===== src/rtl/regfile_write_arbiter_pkg.sv =====
// Shared defaults for the register-file write path. The same values are used
// by register_file, decode and the benches.
//   NREQ_DEF  - number of write requesters
//   AW_DEF    - register address width
//   DW_DEF    - register data width
//   REG_COUNT - number of architectural registers
package regfile_write_arbiter_pkg;
  localparam int NREQ_DEF  = 2;
  localparam int AW_DEF    = 2;
  localparam int DW_DEF    = 4;
  localparam int REG_COUNT = 2 ** AW_DEF;

  // Width needed to hold an index in 0..n-1. Never returns zero, so a
  // pointer always has at least one bit.
  function automatic int ptr_w(input int n);
    return (n > 1) ? $clog2(n) : 1;
  endfunction
endpackage


===== src/rtl/regfile_write_arbiter_rr_arbiter.sv =====
// Round-robin arbiter with a one-hot combinational grant.
//   clk   - rising-edge clock
//   rst   - asynchronous active-high reset; last_grant goes to N-1, so
//           requester 0 has highest priority
//   req   - request vector
//   grant - one-hot grant, zero when req is zero
// The search starts just above last_grant and wraps. last_grant moves only
// when a grant is issued, so idle cycles leave the priority order unchanged.
module rr_arbiter
  import regfile_write_arbiter_pkg::*;
#(
  parameter int N = NREQ_DEF
) (
  input  logic         clk,
  input  logic         rst,
  input  logic [N-1:0] req,
  output logic [N-1:0] grant
);
  localparam int PW = ptr_w(N);
  localparam logic [PW-1:0] LAST_IDX = PW'(N - 1);

  logic [PW-1:0] last_grant;
  logic [PW-1:0] grant_idx;
  logic [N-1:0]  hi_mask;
  logic [N-1:0]  req_hi;
  logic [N-1:0]  pick_src;

  // Requesters above last_grant come first. If none of them is asking, the
  // search wraps to the whole vector. This avoids any modulo arithmetic,
  // so it also works for N=3.
  always_comb begin
    hi_mask = '0;
    for (int i = 0; i < N; i++) hi_mask[i] = (PW'(i) > last_grant);
  end

  assign req_hi   = req & hi_mask;
  assign pick_src = (|req_hi) ? req_hi : req;

  // Pick the lowest set bit of pick_src. The loop runs downward, so the last
  // hit it records is the lowest one.
  always_comb begin
    grant     = '0;
    grant_idx = '0;
    for (int i = N - 1; i >= 0; i--) begin
      if (pick_src[i]) begin
        grant     = '0;
        grant[i]  = 1'b1;
        grant_idx = PW'(i);
      end
    end
  end

  always_ff @(posedge clk or posedge rst) begin
    if (rst)       last_grant <= LAST_IDX;
    else if (|req) last_grant <= grant_idx;
  end
endmodule


===== src/rtl/regfile_write_arbiter.sv =====
// Owns the single register_file write port (C/D/E). It shares that port
// between NREQ writers and keeps a per-register pending scoreboard so that
// decode can stall reads of registers that still have a write outstanding.
//   clk, rst            - clock; asynchronous active-high reset
//   req/req_addr/req_data - flattened requester i at [i*AW +: AW]/[i*DW +: DW]
//   ack                 - combinational one-hot grant; the transfer happens
//                         at the edge where req&ack
//   wr_addr/wr_data/wr_en - registered outputs to register_file C/D/E
//   claim_valid/claim_addr - decode marks a destination register as pending
//   rd_addr_a/rd_addr_b - decode read addresses
//   pending             - registered scoreboard, one bit per register
//   stall               - combinational, not bypassed
module regfile_write_arbiter
  import regfile_write_arbiter_pkg::*;
#(
  parameter int NREQ = NREQ_DEF,
  parameter int AW   = AW_DEF,
  parameter int DW   = DW_DEF
) (
  input  logic                 clk,
  input  logic                 rst,
  input  logic [NREQ-1:0]      req,
  input  logic [NREQ*AW-1:0]   req_addr,
  input  logic [NREQ*DW-1:0]   req_data,
  output logic [NREQ-1:0]      ack,
  output logic [AW-1:0]        wr_addr,
  output logic [DW-1:0]        wr_data,
  output logic                 wr_en,
  input  logic                 claim_valid,
  input  logic [AW-1:0]        claim_addr,
  input  logic [AW-1:0]        rd_addr_a,
  input  logic [AW-1:0]        rd_addr_b,
  output logic [(2**AW)-1:0]   pending,
  output logic                 stall
);
  localparam int RC = 2 ** AW;

  logic [AW-1:0] sel_addr;
  logic [DW-1:0] sel_data;
  logic [RC-1:0] pending_nxt;

  rr_arbiter #(.N(NREQ)) u_arb (
    .clk   (clk),
    .rst   (rst),
    .req   (req),
    .grant (ack)
  );

  // ack is one-hot, so OR-ing the masked fields gives the granted payload.
  always_comb begin
    sel_addr = '0;
    sel_data = '0;
    for (int i = 0; i < NREQ; i++) begin
      if (ack[i]) begin
        sel_addr = sel_addr | req_addr[i*AW +: AW];
        sel_data = sel_data | req_data[i*DW +: DW];
      end
    end
  end

  // When there is no grant, addr and data hold their last values and only
  // the enable drops.
  always_ff @(posedge clk or posedge rst) begin
    if (rst) begin
      wr_en   <= 1'b0;
      wr_addr <= '0;
      wr_data <= '0;
    end else begin
      wr_en <= |ack;
      if (|ack) begin
        wr_addr <= sel_addr;
        wr_data <= sel_data;
      end
    end
  end

  // Set has priority over clear. If a register is claimed on the same edge
  // that its previous write commits, the new producer keeps it pending.
  always_comb begin
    pending_nxt = pending;
    for (int r = 0; r < RC; r++) begin
      if (claim_valid && claim_addr == AW'(r))  pending_nxt[r] = 1'b1;
      else if (wr_en && wr_addr == AW'(r))      pending_nxt[r] = 1'b0;
    end
  end

  always_ff @(posedge clk or posedge rst) begin
    if (rst) pending <= '0;
    else     pending <= pending_nxt;
  end

  assign stall = pending[rd_addr_a] | pending[rd_addr_b];
endmodule


===== config.mk =====
export PLATFORM = ihp-sg13g2
export DESIGN_NAME = regfile_write_arbiter
export DESIGN_NICKNAME = d
export VERILOG_FILES = /design/src/rtl/regfile_write_arbiter_pkg.sv /design/src/rtl/regfile_write_arbiter_rr_arbiter.sv /design/src/rtl/regfile_write_arbiter.sv
export SDC_FILE = /design/constraint.sdc
export NUM_CORES = 1
export LEC_CHECK = 0
export ABC_CLOCK_PERIOD_IN_PS = 1700
export BUFFER_PORTS_ARGS = -buffer_cell sg13g2_buf_2
export CORE_AREA = 18 18 81 84
export DETAILED_ROUTE_END_ITERATION = 12
export DIE_AREA = 0 0 99 102
export PLACE_DENSITY_LB_ADDON = 0.08
export SYNTH_ARGS = -nofsm -noshare
export SYNTH_HDL_FRONTEND = slang
export SYNTH_SLANG_ARGS = --single-unit

===== constraint.sdc =====
create_clock -name clk -period 1.7 [get_ports clk]
set_input_delay 0.17 -clock clk [delete_from_list [all_inputs] [get_ports clk]]
set_output_delay 0.17 -clock clk [all_outputs]
set_load 0.05 [all_outputs]

== After elaboration in Yosys (flattened, before gate mapping) ==
Cells that the tools add are included.

* Register bits: 12
* Bits in latches: 0
* RAM bits: 0
* Memory bits (read-only): 0
* Input port bits: 23
* Output and inout bits: 14
* Logic and storage cells: 59
* Memories: 0

* Add/subtract/negate cells: 0
* Multiply operators: 0
* Divide/modulo/power cells: 0
* $lt $le $gt $ge: 3
* Equality and inequality tests: 6
* Shifts and indexed selects: 0
* Muxes and demuxes: 21
* Bitwise gates (word level): 4
* Reductions and logical operators: 17

{| class="wikitable"
|+ Operators by type and width
! kind !! count
|-
| $mux 1 || 12
|-
| $mux 2 || 5
|-
| $eq 2x2->1 const B || 4
|-
| $logic_and 1x1->1 || 8
|-
| $mux 4 || 2
|-
| $reduce_bool 2->1 || 4
|-
| $lt 2x3->1 const B || 2
|-
| $reduce_or 2->1 || 3
|-
| $bmux 1 s2 || 2
|-
| $eq 2x1->1 const B || 2
|-
| $logic_not 2->1 || 2
|-
| $or 4x4->4 || 1
|-
| $and 2x2->2 || 1
|-
| $or 2x2->2 || 1
|-
| $gt 1x1->1 const A || 1
|-
| $or 1x1->1 || 1
|}

== Logic depth before layout (Yosys ltp) ==
Gate-level depths: netlist of run 1.

* Depth after elaboration: 9
* Depth in mapped cells: 3
* Depth with buffers taken out: 3

== Cells and area by module ==
A second synthesis of run 1 with hierarchy kept.

* Cells, all modules: 66
* Area, all modules: 1044.8 um^2

{| class="wikitable"
|+ Modules (own cells, without submodules)
! module !! instances !! cells each !! area an instance (um^2) !! sequential area each (um^2)
|-
| regfile_write_arbiter || 1 || 57 || 934.2 || 538.9
|-
| rr_arbiter || 1 || 9 || 110.7 || 49.0
|}

== Worst setup path before layout of run 1 ==
Ideal clock, no wire load.

* Path type: flip-flop to output port
* Start point: register pending[1]
* End point: output stall
* Arrival time: 836 ps
* Required time: 1530 ps
* Path slack: 694 ps
* Stages on the path, launching flop included: 3
* Path buffers: 0
* Path through: dfrbpq_1 o21ai_1 nand4_1

* Longest elaborated chain between the ends: 3
* Elaborated cells on any way between the ends: 5
* Those cells by class: mux: 4; bitwise: 1

{| class="wikitable"
|+ RTL lines
! element !! RTL line !! RTL
|-
| start, declared || regfile_write_arbiter.sv:33 || <nowiki>output logic [(2**AW)-1:0] pending,</nowiki>
|-
| start signal, assigned || regfile_write_arbiter.sv:89 || <nowiki>else pending <= pending_nxt;</nowiki>
|-
| $bmux 1 s2 || regfile_write_arbiter.sv:92 || <nowiki>assign stall = pending[rd_addr_a] | pending[rd_addr_b];</nowiki>
|-
| $mux 1 (not written as such) || regfile_write_arbiter.sv:92 ||
|-
| $or 1x1->1 (*) || regfile_write_arbiter.sv:92 ||
|-
| end, declared || regfile_write_arbiter.sv:34 || <nowiki>output logic stall</nowiki>
|}

Mark *: on every way between the ends. The rest lies on a longest branch, timed or not. The select of a mux whose other input is x is not followed.

== Final worst setup path of run 1 ==
* Start point: register u_arb.last_grant
* End point: output ack[0]

* Longest elaborated chain between the ends: 5

{| class="wikitable"
|+ RTL lines
! element !! RTL line !! RTL
|-
| start, declared || regfile_write_arbiter_rr_arbiter.sv:22 || <nowiki>logic [PW-1:0] last_grant;</nowiki>
|-
| start signal, assigned || regfile_write_arbiter_rr_arbiter.sv:55 || <nowiki>else if (|req) last_grant <= grant_idx;</nowiki>
|-
| $gt 1x1->1 || regfile_write_arbiter_rr_arbiter.sv:33 || <nowiki>for (int i = 0; i < N; i++) hi_mask[i] = (PW'(i) > last_grant);</nowiki>
|-
| $and 2x2->2 || regfile_write_arbiter_rr_arbiter.sv:36 || <nowiki>assign req_hi = req & hi_mask;</nowiki>
|-
| $reduce_or 2->1 || regfile_write_arbiter_rr_arbiter.sv:37 || <nowiki>assign pick_src = (|req_hi) ? req_hi : req;</nowiki>
|-
| $mux 2 || regfile_write_arbiter_rr_arbiter.sv:37 ||
|-
| $mux 2 || regfile_write_arbiter_rr_arbiter.sv:45 || <nowiki>if (pick_src[i]) begin</nowiki>
|-
| end, declared || regfile_write_arbiter.sv:25 || <nowiki>output logic [NREQ-1:0] ack,</nowiki>
|}

No other way between the ends.

==> flow_metrics.py, run 1 <==
metrics = {
    "routing": {
        "drc_errors": 0,
        "viasPerCell": 5.389,
        "first_pass_iters": 4,
        "wire_per_inst_um": 24.64,
        "drtAntennaViolNets": 0,
        "num_vias": 609,
        "wirelength_mm": 2.784,
        "drt_iter0_markers": 33,
    },
    "clocking": {
        "ctsResizeCount": 0,
        "cts_setup_buffers": 0,
        "numCtsBuffers": 3,
        "cts-hold-fix-buffers": 0,
        "clk_pin_slew_ns": 0.07,
        "clk_latency_ns": 0.17,
        "cts-root-buf": "buf_2",
        "ctsHtreeMaxLevel": 1,
        "cts_tree": "built",
        "cts_buffer_depth": 2,
        "cts_sinks": 12,
    },
    "final_layout": {
        "final_cell_area_um2": 1502,
        "drive_gt1_frac": 0.3982,
        "layout.nets": 138,
        "final_cell_mix": "buf_2 (39), inv_1 (15), dfrbpq_1 (12)",
        "layout_commonest_cell": "buf_2",
        "syn_to_final_growth_pct": 30.81,
        "diodes": 0,
    },
    "sta": {
        "min_period_over_period": 0.5928,
        "finalSetupViolCount": 0,
        "finalClockSkew_ns": 0.004107,
        "finalHoldViolCount": 0,
        "rsz0062_at_grt": "false",
        "maxSlewViolCount": 0,
        "fmax_mhz": 992.3,
        "slew_headroom": 0.9080,
        "drv_fanout": 0,
        "tightest_slew_ns": 0.2308,
        "final.min_clock_period_ns": 1.008,
        "setup_tns_ns": 0,
    },
    "pwr": {
        "internal-power_uw": 531.5,
        "max-vdd-ir-drop_mv": 1.463,
        "p_sw_uw": 216.3,
        "p_leak_uw": 0.1626,
        "clkPwrFrac": 0.123,
        "netSwitchingFraction": 0.2892,
        "p_seq_frac": 0.598,
        "p_per_area_nw_per_um2": 497.9,
        "power_frac_comb": 0.279,
    },
    "floorplan": {
        "start_util": 0.2864,
        "tap_cells": 0,
        "chipWidth_um": 99,
        "die_h_um": 102,
        "dieArea_um2": 10100,
        "core-area_um2": 4010,
        "pin_count": 37,
        "fp-row-count": 17,
    },
    "grt": {
        "grt_util_all_layers": 0.03995,
        "grt_max_degree": 9,
        "antenna_found_initial": 0,
        "grt.overflow.total": 0,
        "grt_pass1_wl_mm": 4.226,
        "grt_pass1_vias": 632,
    },
    "place": {
        "port_buffers": 36,
        "gp_congestion": 0.5150,
        "hpwl_mm": 2.376,
        "place_area_um2": 1475,
    },
    "logic_synthesis": {
        "syn_inst": 74,
        "muxShareOfSynthArea": 0.05213,
        "synthSimpleGateAreaFrac": 0.1864,
        "ys_seq_area_frac": 0.5119,
        "synth_fp_nets": 97,
        "avgSynthCellArea_um2": 15.52,
        "synth_cell_types": 16,
        "ys_ff_latch": 12,
        "synth_compound_area_frac": 0.1722,
        "yosys_warnings": 1,
        "synth_comb_area_leader": "simple AND/OR/NAND/NOR gates",
        "synth_xor_area_frac": 0,
        "synth.cell_area_um2": 1149,
    },
    "run_status": {
        "status": "finished, final reports clean",
    },
    "worst_setup_path": {
        "reg2reg_setup_slack_ns": 0.94,
        "required_ns": 1.53,
        "crit_type": "reg -> out",
        "cp_slowest_cell": "dfrbpq_1",
        "critPathBufInv": 1,
        "cp.arrival_ns": 0.84,
        "worstPathCellList": "and2_2 > nor2b_2 > buf_2",
        "crit_path_start_kind": "flip-flop",
        "cp_max_fo": 7,
        "cp_top_family": "simple AND/OR/NAND/NOR gates",
        "endpoint_kind": "output pin",
        "max_stage_delay_ns": 0.21,
    },
    "hold_path": {
        "min_path_type": "in -> reg",
    },
    "run": {
        "cap_violations": 0,
    },
}
## state kept, by name, indices dropped and copies added (netlist names)
| name | flops |
|---|---|
| pending | 4 |
| wr_en | 1 |
| wr_data | 4 |
| wr_addr | 2 |
| u_arb.last_grant | 1 |
## path summary, 6_finish.rpt
kind	start	endpoint	depth (start not counted)
min in group asynchronous	rst	wr_data[1]	2
setup / recovery	u_arb.last_grant	ack[0]	3
max in group asynchronous	rst	pending[3]	3
hold / removal	claim_addr[1]	pending[1]	2
setup reg to reg	u_arb.last_grant	wr_data[1]	3
hold reg to reg	pending[0]	pending[0]	2
## per-stage QoR
| stage | setup WS (ns) | cells | hold WS (ns) | total power [µW] | util |
|---|---|---|---|---|---|
| 2_1_floorplan | 0.6942 | 74 | 0.2512 | 587.0 | - |
| 3_3_place_gp | 0.8320 | 110 | 0.3067 | 665.5 | 0.3679 |
| 3_5_place_dp | 0.8166 | 110 | 0.3070 | 666.2 | 0.3679 |
| 4_1_cts | 0.6761 | 113 | 0.1444 | 757.9 | 0.3747 |
| 5_1_grt | 0.6122 | 113 | 0.1435 | 779.8 | 0.3747 |
| 6_report | 0.6923 | 113 | 0.1538 | 747.9 | 0.3747 |
## routing by layer
layer / track usage / vias up / wire [µm] / part of all wire
Metal5: 0 / - / 0 / 0
Metal4: 0 / 0 / 48 / 0.017
Metal3: 0.06020 / 8 / 1187 / 0.43
Metal2: 0.1039 / 268 / 1548 / 0.56
Metal1: - / 333 / - / -
## cell usage after synthesis
library cell,count,share of area
a221oi_1,6,0.076
a22oi_1,1,0.0094
and2_1,1,0.0079
and2_2,1,0.0095
buf_1,1,0.0063
dfrbpq_1,12,0.51
inv_1,15,0.071
mux2_2,3,0.052
nand2_1,2,0.013
nand2b_1,4,0.032
nand4_1,1,0.0095
nor2_1,10,0.063
nor2b_1,4,0.032
nor2b_2,1,0.011
o21ai_1,11,0.087
or2_2,1,0.0095
## logic make-up after synthesis
logic type | Yosys count
AND/OR/NAND/NOR | 25
AO/OA/AOI/OAI | 18
buffers and inverters | 16
flip-flops | 12
multiplexers | 3
## power by group through the flow
stage               registers [µW]  clock network [µW]  logic [µW]
floorplan                      515                   0        72.1
global placement               455                   0         211
detailed placement             455                   0         212
CTS                            448                98.0         212
global route                   452                 105         223
finish                         447                91.9         209
## final cells by class
type / count / area (µm²)
fillers: 271 / 2508
flip-flops and latches: 12 / 587.9
multi-input cells: 46 / 471.7
repair buffers: 37 / 333.9
inverters: 15 / 81.65
clock buffers: 3 / 27.22
(Power assumes the default switching activity.)
==> run 2, diff against run 1 <==
--- a/config.mk
+++ b/config.mk
@@ -5,7 +5,8 @@
 export SDC_FILE = /design/constraint.sdc
 export NUM_CORES = 1
 export LEC_CHECK = 0
-export ABC_CLOCK_PERIOD_IN_PS = 1700
+export ABC_AREA = 1
+export ABC_CLOCK_PERIOD_IN_PS = 900
 export BUFFER_PORTS_ARGS = -buffer_cell sg13g2_buf_2
 export CORE_AREA = 18 18 81 84
 export DETAILED_ROUTE_END_ITERATION = 12
==> constraint.sdc (replaced) <==
create_clock -name clk -period 0.9 [get_ports clk]
set_input_delay 0.09 -clock clk [delete_from_list [all_inputs] [get_ports clk]]
set_output_delay 0.09 -clock clk [all_outputs]
set_load 0.05 [all_outputs]
==> flow_metrics.py, run 2 <==
metrics = {
    "sta": {
        "drv_fanout": 0,
        "slew_headroom": 0.9317,
        "min_period_over_period": 0.9556,
        "finalHoldViolCount": 0,
        "finalClockSkew_ns": 0.0009394,
        "finalSetupViolCount": 0,
        "tightest_slew_ns": 0.1713,
        "maxSlewViolCount": 0,
        "setup_tns_ns": 0,
        "fmax_mhz": 1163,
        "rsz0062_at_grt": "true",
        "final.min_clock_period_ns": 0.8600,
    },
    "worst_setup_path": {
        "cp_top_family": "simple AND/OR/NAND/NOR gates",
        "required_ns": 0.81,
        "cp.arrival_ns": 0.77,
        "critPathBufInv": 1,
        "max_stage_delay_ns": 0.21,
        "crit_path_start_kind": "flip-flop",
        "endpoint_kind": "output pin",
        "crit_type": "reg -> out",
        "worstPathCellList": "nor2_1 > nor3_1 > nor2_2 > nand2_1 > buf_8",
        "cp_max_fo": 3,
        "cp_slowest_cell": "dfrbpq_2",
    },
    "place": {
        "gp_congestion": 0.5110,
        "port_buffers": 36,
        "hpwl_mm": 2.240,
    },
    "logic_synthesis": {
        "ys.flop_type": "dfrbpq_1",
        "synth_fp_nets": 109,
        "synth.cell_area_um2": 1163,
        "yosysMostFrequentCell": "nand2_1",
        "synth_top_area_cell": "dfrbpq_1",
        "yosys_warnings": 1,
        "synthTopCellsByArea": "dfrbpq_1 (51%), nand2_1 (14%), nand3_1 (7.8%)",
        "ys_top_cells_by_count": "nand2_1 (22), inv_1 (16), dfrbpq_1 (12)",
        "synth_cell_types": 13,
        "syn_inst": 86,
        "ys_seq_area_frac": 0.5055,
        "ys_ff_latch": 12,
        "avgSynthCellArea_um2": 13.52,
        "synth_top_area_share": 0.5055,
    },
    "floorplan": {
        "pin_count": 37,
        "dieArea_um2": 10100,
        "tap_cells": 0,
        "fp-row-count": 17,
        "die_h_um": 102,
        "core-area_um2": 4010,
        "chipWidth_um": 99,
        "start_util": 0.2900,
    },
    "final_layout": {
        "reg.largest.list": "pending: 4 flops, wr_data: 4 flops, wr_addr: 2 flops",
        "n_fill_cell": 275,
        "fin_util": 0.4208,
        "diodes": 0,
        "final_cell_mix": "buf_2 (37), nand2_1 (22), buf_1 (16)",
        "layout.nets": 166,
        "drive_gt1_frac": 0.3688,
        "layout_commonest_cell": "buf_2",
        "syn_to_final_growth_pct": 45.09,
    },
    "routing": {
        "drt_iter0_markers": 26,
        "drtAntennaViolNets": 0,
        "wl_metal2_mm": 1.501,
        "first_pass_iters": 4,
        "dr_wl_metal3_mm": 1.286,
        "wl_metal4_um": 5,
        "num_vias": 676,
        "viasPerCell": 4.794,
        "top_layer": "Metal4",
        "wirelength_mm": 2.793,
        "wire_per_inst_um": 19.81,
        "drc_errors": 0,
    },
    "pwr": {
        "max-vdd-ir-drop_mv": 6.582,
        "p_leak_uw": 0.1494,
        "p_total_uw": 1434,
        "p_per_area_nw_per_um2": 849.9,
    },
    "clocking": {
        "clk_latency_ns": 0.17,
        "clk_pin_slew_ns": 0.07,
        "numCtsBuffers": 3,
        "ctsHtreeMaxLevel": 1,
        "cts_sinks": 12,
        "cts-root-buf": "buf_2",
        "cts_buffer_depth": 2,
        "cts_tree": "built",
    },
    "grt": {
        "grt_pass1_vias": 664,
        "grt_util_all_layers": 0.03838,
        "grt_max_degree": 9,
        "antenna_found_initial": 0,
        "grt.overflow.total": 0,
        "grt_pass1_wl_mm": 4.147,
    },
    "run_status": {
        "status": "finished, final reports clean",
    },
    "run": {
        "cap_violations": 0,
    },
    "hold_path": {
        "min_path_type": "in -> reg",
    },
}
run 2: tightest hold or removal path: stages:
cell and delay (ns):
buf_2 0.07, nand3_1 0.04, o21ai_1 0.04
run 2: metrics by stage:
step / worst slack, ns / hold WS (ns) / cells / cell area [µm²]
6_report: 0.03996 / 0.09616 / 141 / 1687
4_1_cts: 0.01724 / 0.08513 / 125 / 1531
3_5_place_dp: 0.2044 / 0.2772 / 122 / 1497
2_1_floorplan: 0.03613 / 0.1888 / 86 / 1163
5_1_grt: -0.02639 / 0.08467 / 141 / 1687
3_3_place_gp: 0.1996 / 0.2726 / 122 / 1497
run 2: repair_timing:
item	CTS	global route
setup endpoints to repair	1	3
hold buffers	0	0
setup buffers	0	16
pin swaps	0	5
resized for setup	2	10
run 2: per-layer routing:
| metal | vias to the layer above | global-route usage |
|---|---|---|
| Metal5 | - | 0 |
| Metal4 | 0 | 0 |
| Metal3 | 4 | 0.06094 |
| Metal2 | 284 | 0.09591 |
| Metal1 | 388 | - |
run 2: area by class of cell:
class	count	area, µm²	area share
repair buffers	53	486.3	0.2882
flip-flops and latches	12	595.1	0.3527
multi-input cells	56	477.2	0.2828
clock buffers	3	27.22	0.01613
inverters	17	101.6	0.06021
run 2: worst paths after layout:
path                                   from  slack (ns)               end  cells past startpoint
max reg2reg                u_arb.last_grant        0.10        wr_addr[1]                      6
min reg2reg                      pending[0]        0.33        pending[0]                      2
min in group asynchronous               rst        0.22        pending[3]                      2
min                           claim_addr[1]         0.1        pending[3]                      3
max in group asynchronous               rst        0.50  u_arb.last_grant                      3
max                              pending[0]        0.04             stall                      5
run 2: kinds of logic (layout without fill, tap and decap cells):
family          count (synthesis)  after routing  share of synthesized area
compound gates                  8              8                    0.07488
flops                          12             12                     0.5055
simple gates                   48             48                     0.3292
buf+inv                        18             73                    0.09048
run 2: power by group:
group | switching, µW | internal [µW]
combinational | 257 | 157
sequential | 38.0 | 804
clock | 110 | 67.0
==> run 3, diff against run 2 <==
--- a/config.mk
+++ b/config.mk
@@ -12,6 +12,7 @@
 export DETAILED_ROUTE_END_ITERATION = 12
 export DIE_AREA = 0 0 99 102
 export PLACE_DENSITY_LB_ADDON = 0.08
+export RECOVER_POWER = 50
 export SYNTH_ARGS = -nofsm -noshare
 export SYNTH_HDL_FRONTEND = slang
 export SYNTH_SLANG_ARGS = --single-unit
==> flow_metrics.py, run 3 (same netlist as run 2, synthesis figures left out) <==
metrics = {
    "final_layout": {
        "syn_to_final_growth_pct": 43.68,
        "fin_cells": 141,
        "final_cell_mix": "buf_2 (34), nand2_1 (22), buf_1 (20)",
        "reg.largest.list": "pending: 4 flops, wr_data: 4 flops, wr_addr: 2 flops",
        "diodes": 0,
        "n_fill_cell": 280,
        "layout.nets": 166,
        "multi_input_area_um2": 473.6,
        "layout_commonest_cell": "buf_2",
        "seq_area_um2": 595.1,
        "drive_gt1_frac": 0.3333,
    },
    "worst_setup_path": {
        "endpoint_kind": "output pin",
        "crit_type": "reg -> out",
        "reg2reg_setup_slack_ns": 0.10,
        "worstPathCellList": "nor2_1 > nor3_1 > nor2_2 > nand2_1 > buf_8",
        "cp.depth": 5,
        "max_stage_delay_ns": 0.21,
        "critPathBufInv": 1,
        "reg2reg_to": "wr_addr[1]",
        "cp.arrival_ns": 0.77,
        "required_ns": 0.81,
        "r2r_start": "u_arb.last_grant",
        "cp_max_fo": 3,
        "cp_slowest_cell": "dfrbpq_2",
        "reg2reg_depth": 6,
        "crit_path_start_kind": "flip-flop",
        "cp_top_family": "simple AND/OR/NAND/NOR gates",
    },
    "grt": {
        "grt.overflow.total": 0,
        "grt_pass1_vias": 664,
        "grt_util_all_layers": 0.03838,
        "antenna_found_initial": 0,
        "grt_max_degree": 9,
        "grt_pass1_wl_mm": 4.147,
    },
    "sta": {
        "rsz0062_at_grt": "true",
        "setup_ws_ns": 0.03887,
        "drv_fanout": 0,
        "min_period_over_period": 0.9568,
        "fmax_mhz": 1161,
        "finalHoldViolCount": 0,
        "tightest_slew_ns": 0.3355,
        "setup_tns_ns": 0,
        "finalClockSkew_ns": 0.0007021,
        "fin_hold_ws_ns": 0.09570,
        "final.min_clock_period_ns": 0.8611,
        "maxSlewViolCount": 0,
        "finalSetupViolCount": 0,
        "slew_headroom": 0.8662,
    },
    "floorplan": {
        "pin_count": 37,
        "tap_cells": 0,
        "dieArea_um2": 10100,
        "start_util": 0.2900,
        "chipWidth_um": 99,
        "fp-row-count": 17,
        "core-area_um2": 4010,
        "die_h_um": 102,
    },
    "hold_path": {
        "min_to": "pending[3]",
        "worstHoldStart": "claim_addr[1]",
        "min_path_type": "in -> reg",
        "hold_depth": 3,
    },
    "run_status": {
        "status": "finished, final reports clean",
    },
    "pwr": {
        "p_per_area_nw_per_um2": 855.7,
        "p_sw_uw": 405.9,
        "netSwitchingFraction": 0.2839,
        "max-vdd-ir-drop_mv": 6.621,
        "internal-power_uw": 1024,
        "power_frac_comb": 0.287,
        "clkPwrFrac": 0.124,
        "p_seq_frac": 0.589,
        "p_leak_uw": 0.1493,
    },
    "clocking": {
        "cts_sinks": 12,
        "cts_buffer_depth": 2,
        "cts_tree": "built",
        "clk_latency_ns": 0.17,
        "ctsHtreeMaxLevel": 1,
        "cts-hold-fix-buffers": 0,
        "numCtsBuffers": 3,
        "clk_pin_slew_ns": 0.07,
        "cts-root-buf": "buf_2",
    },
    "routing": {
        "drtAntennaViolNets": 0,
        "first_pass_iters": 4,
        "num_vias": 681,
        "wl_metal2_mm": 1.509,
        "wirelength_mm": 2.805,
        "wl_metal4_um": 5,
        "dr_wl_metal3_mm": 1.290,
        "drc_errors": 0,
        "wire_per_inst_um": 19.89,
        "viasPerCell": 4.830,
        "drt_iter0_markers": 24,
    },
    "run": {
        "cap_violations": 0,
    },
    "place": {
        "hpwl_mm": 2.240,
        "dp_cells": 122,
        "gp_congestion": 0.5110,
        "dp_slack_ns": 0.2044,
        "port_buffers": 36,
    },
}
## run 3: cell types whose count changed in the layout (fill, tap and decap cells not counted)
cell	delta
buf_1	+4
buf_2	-3
buf_4	-1
nor2_1	+1
nor2_2	-1
## run 3: power groups by stage
stage	sequential (µW)	clock (µW)	combinational, µW
floorplan	953	0	123
global placement	845	0	365
detailed placement	846	0	365
CTS	836	185	369
global route	849	201	443
finish	842	178	410
## run 3: timing repair
action / 4_1_cts / 5_1_grt
pin swaps: 0 / 5
setup buffers: 0 / 16
resized for setup: 2 / 10
setup endpoints to repair: 1 / 3
## run 3: area by class of cell
| cell class | count | area share |
|---|---|---|
| Clock buffer | 3 | 0.01629 |
| Inverter | 17 | 0.06080 |
| Multi-Input combinational cell | 56 | 0.2834 |
| Sequential cell | 12 | 0.3561 |
| Timing Repair Buffer | 53 | 0.2834 |
## run 3: routing by layer
metal   vias to the layer above  track usage  part of all wire
Metal3                        4      0.06094              0.46
Metal2                      291      0.09591              0.54
Metal5                        -            0                 0
Metal4                        0            0            0.0018
Metal1                      386            -                 -
## run 3: worst min-delay path: stages
cell     delay, ns
buf_2         0.07
nand3_1       0.04
o21ai_1       0.04
## run 3: worst max-delay path by stage
stage                                 from  endpoint  slack, ns
after floorplan                 pending[0]     stall       0.04
after global placement          pending[1]     stall       0.20
after detailed placement        pending[2]     stall       0.20
after CTS                 u_arb.last_grant    ack[1]       0.02
after global routing            pending[2]     stall      -0.03
final                           pending[0]     stall       0.04
## run 3: stage by stage
step	utilization	total power (µW)	cell area, µm²
after global placement	0.3733	1210	1497
after CTS	0.3819	1391	1531
after floorplan	-	1076	1163
after detailed placement	0.3733	1212	1497
after global routing	0.4167	1494	1671
final	0.4167	1430	1671
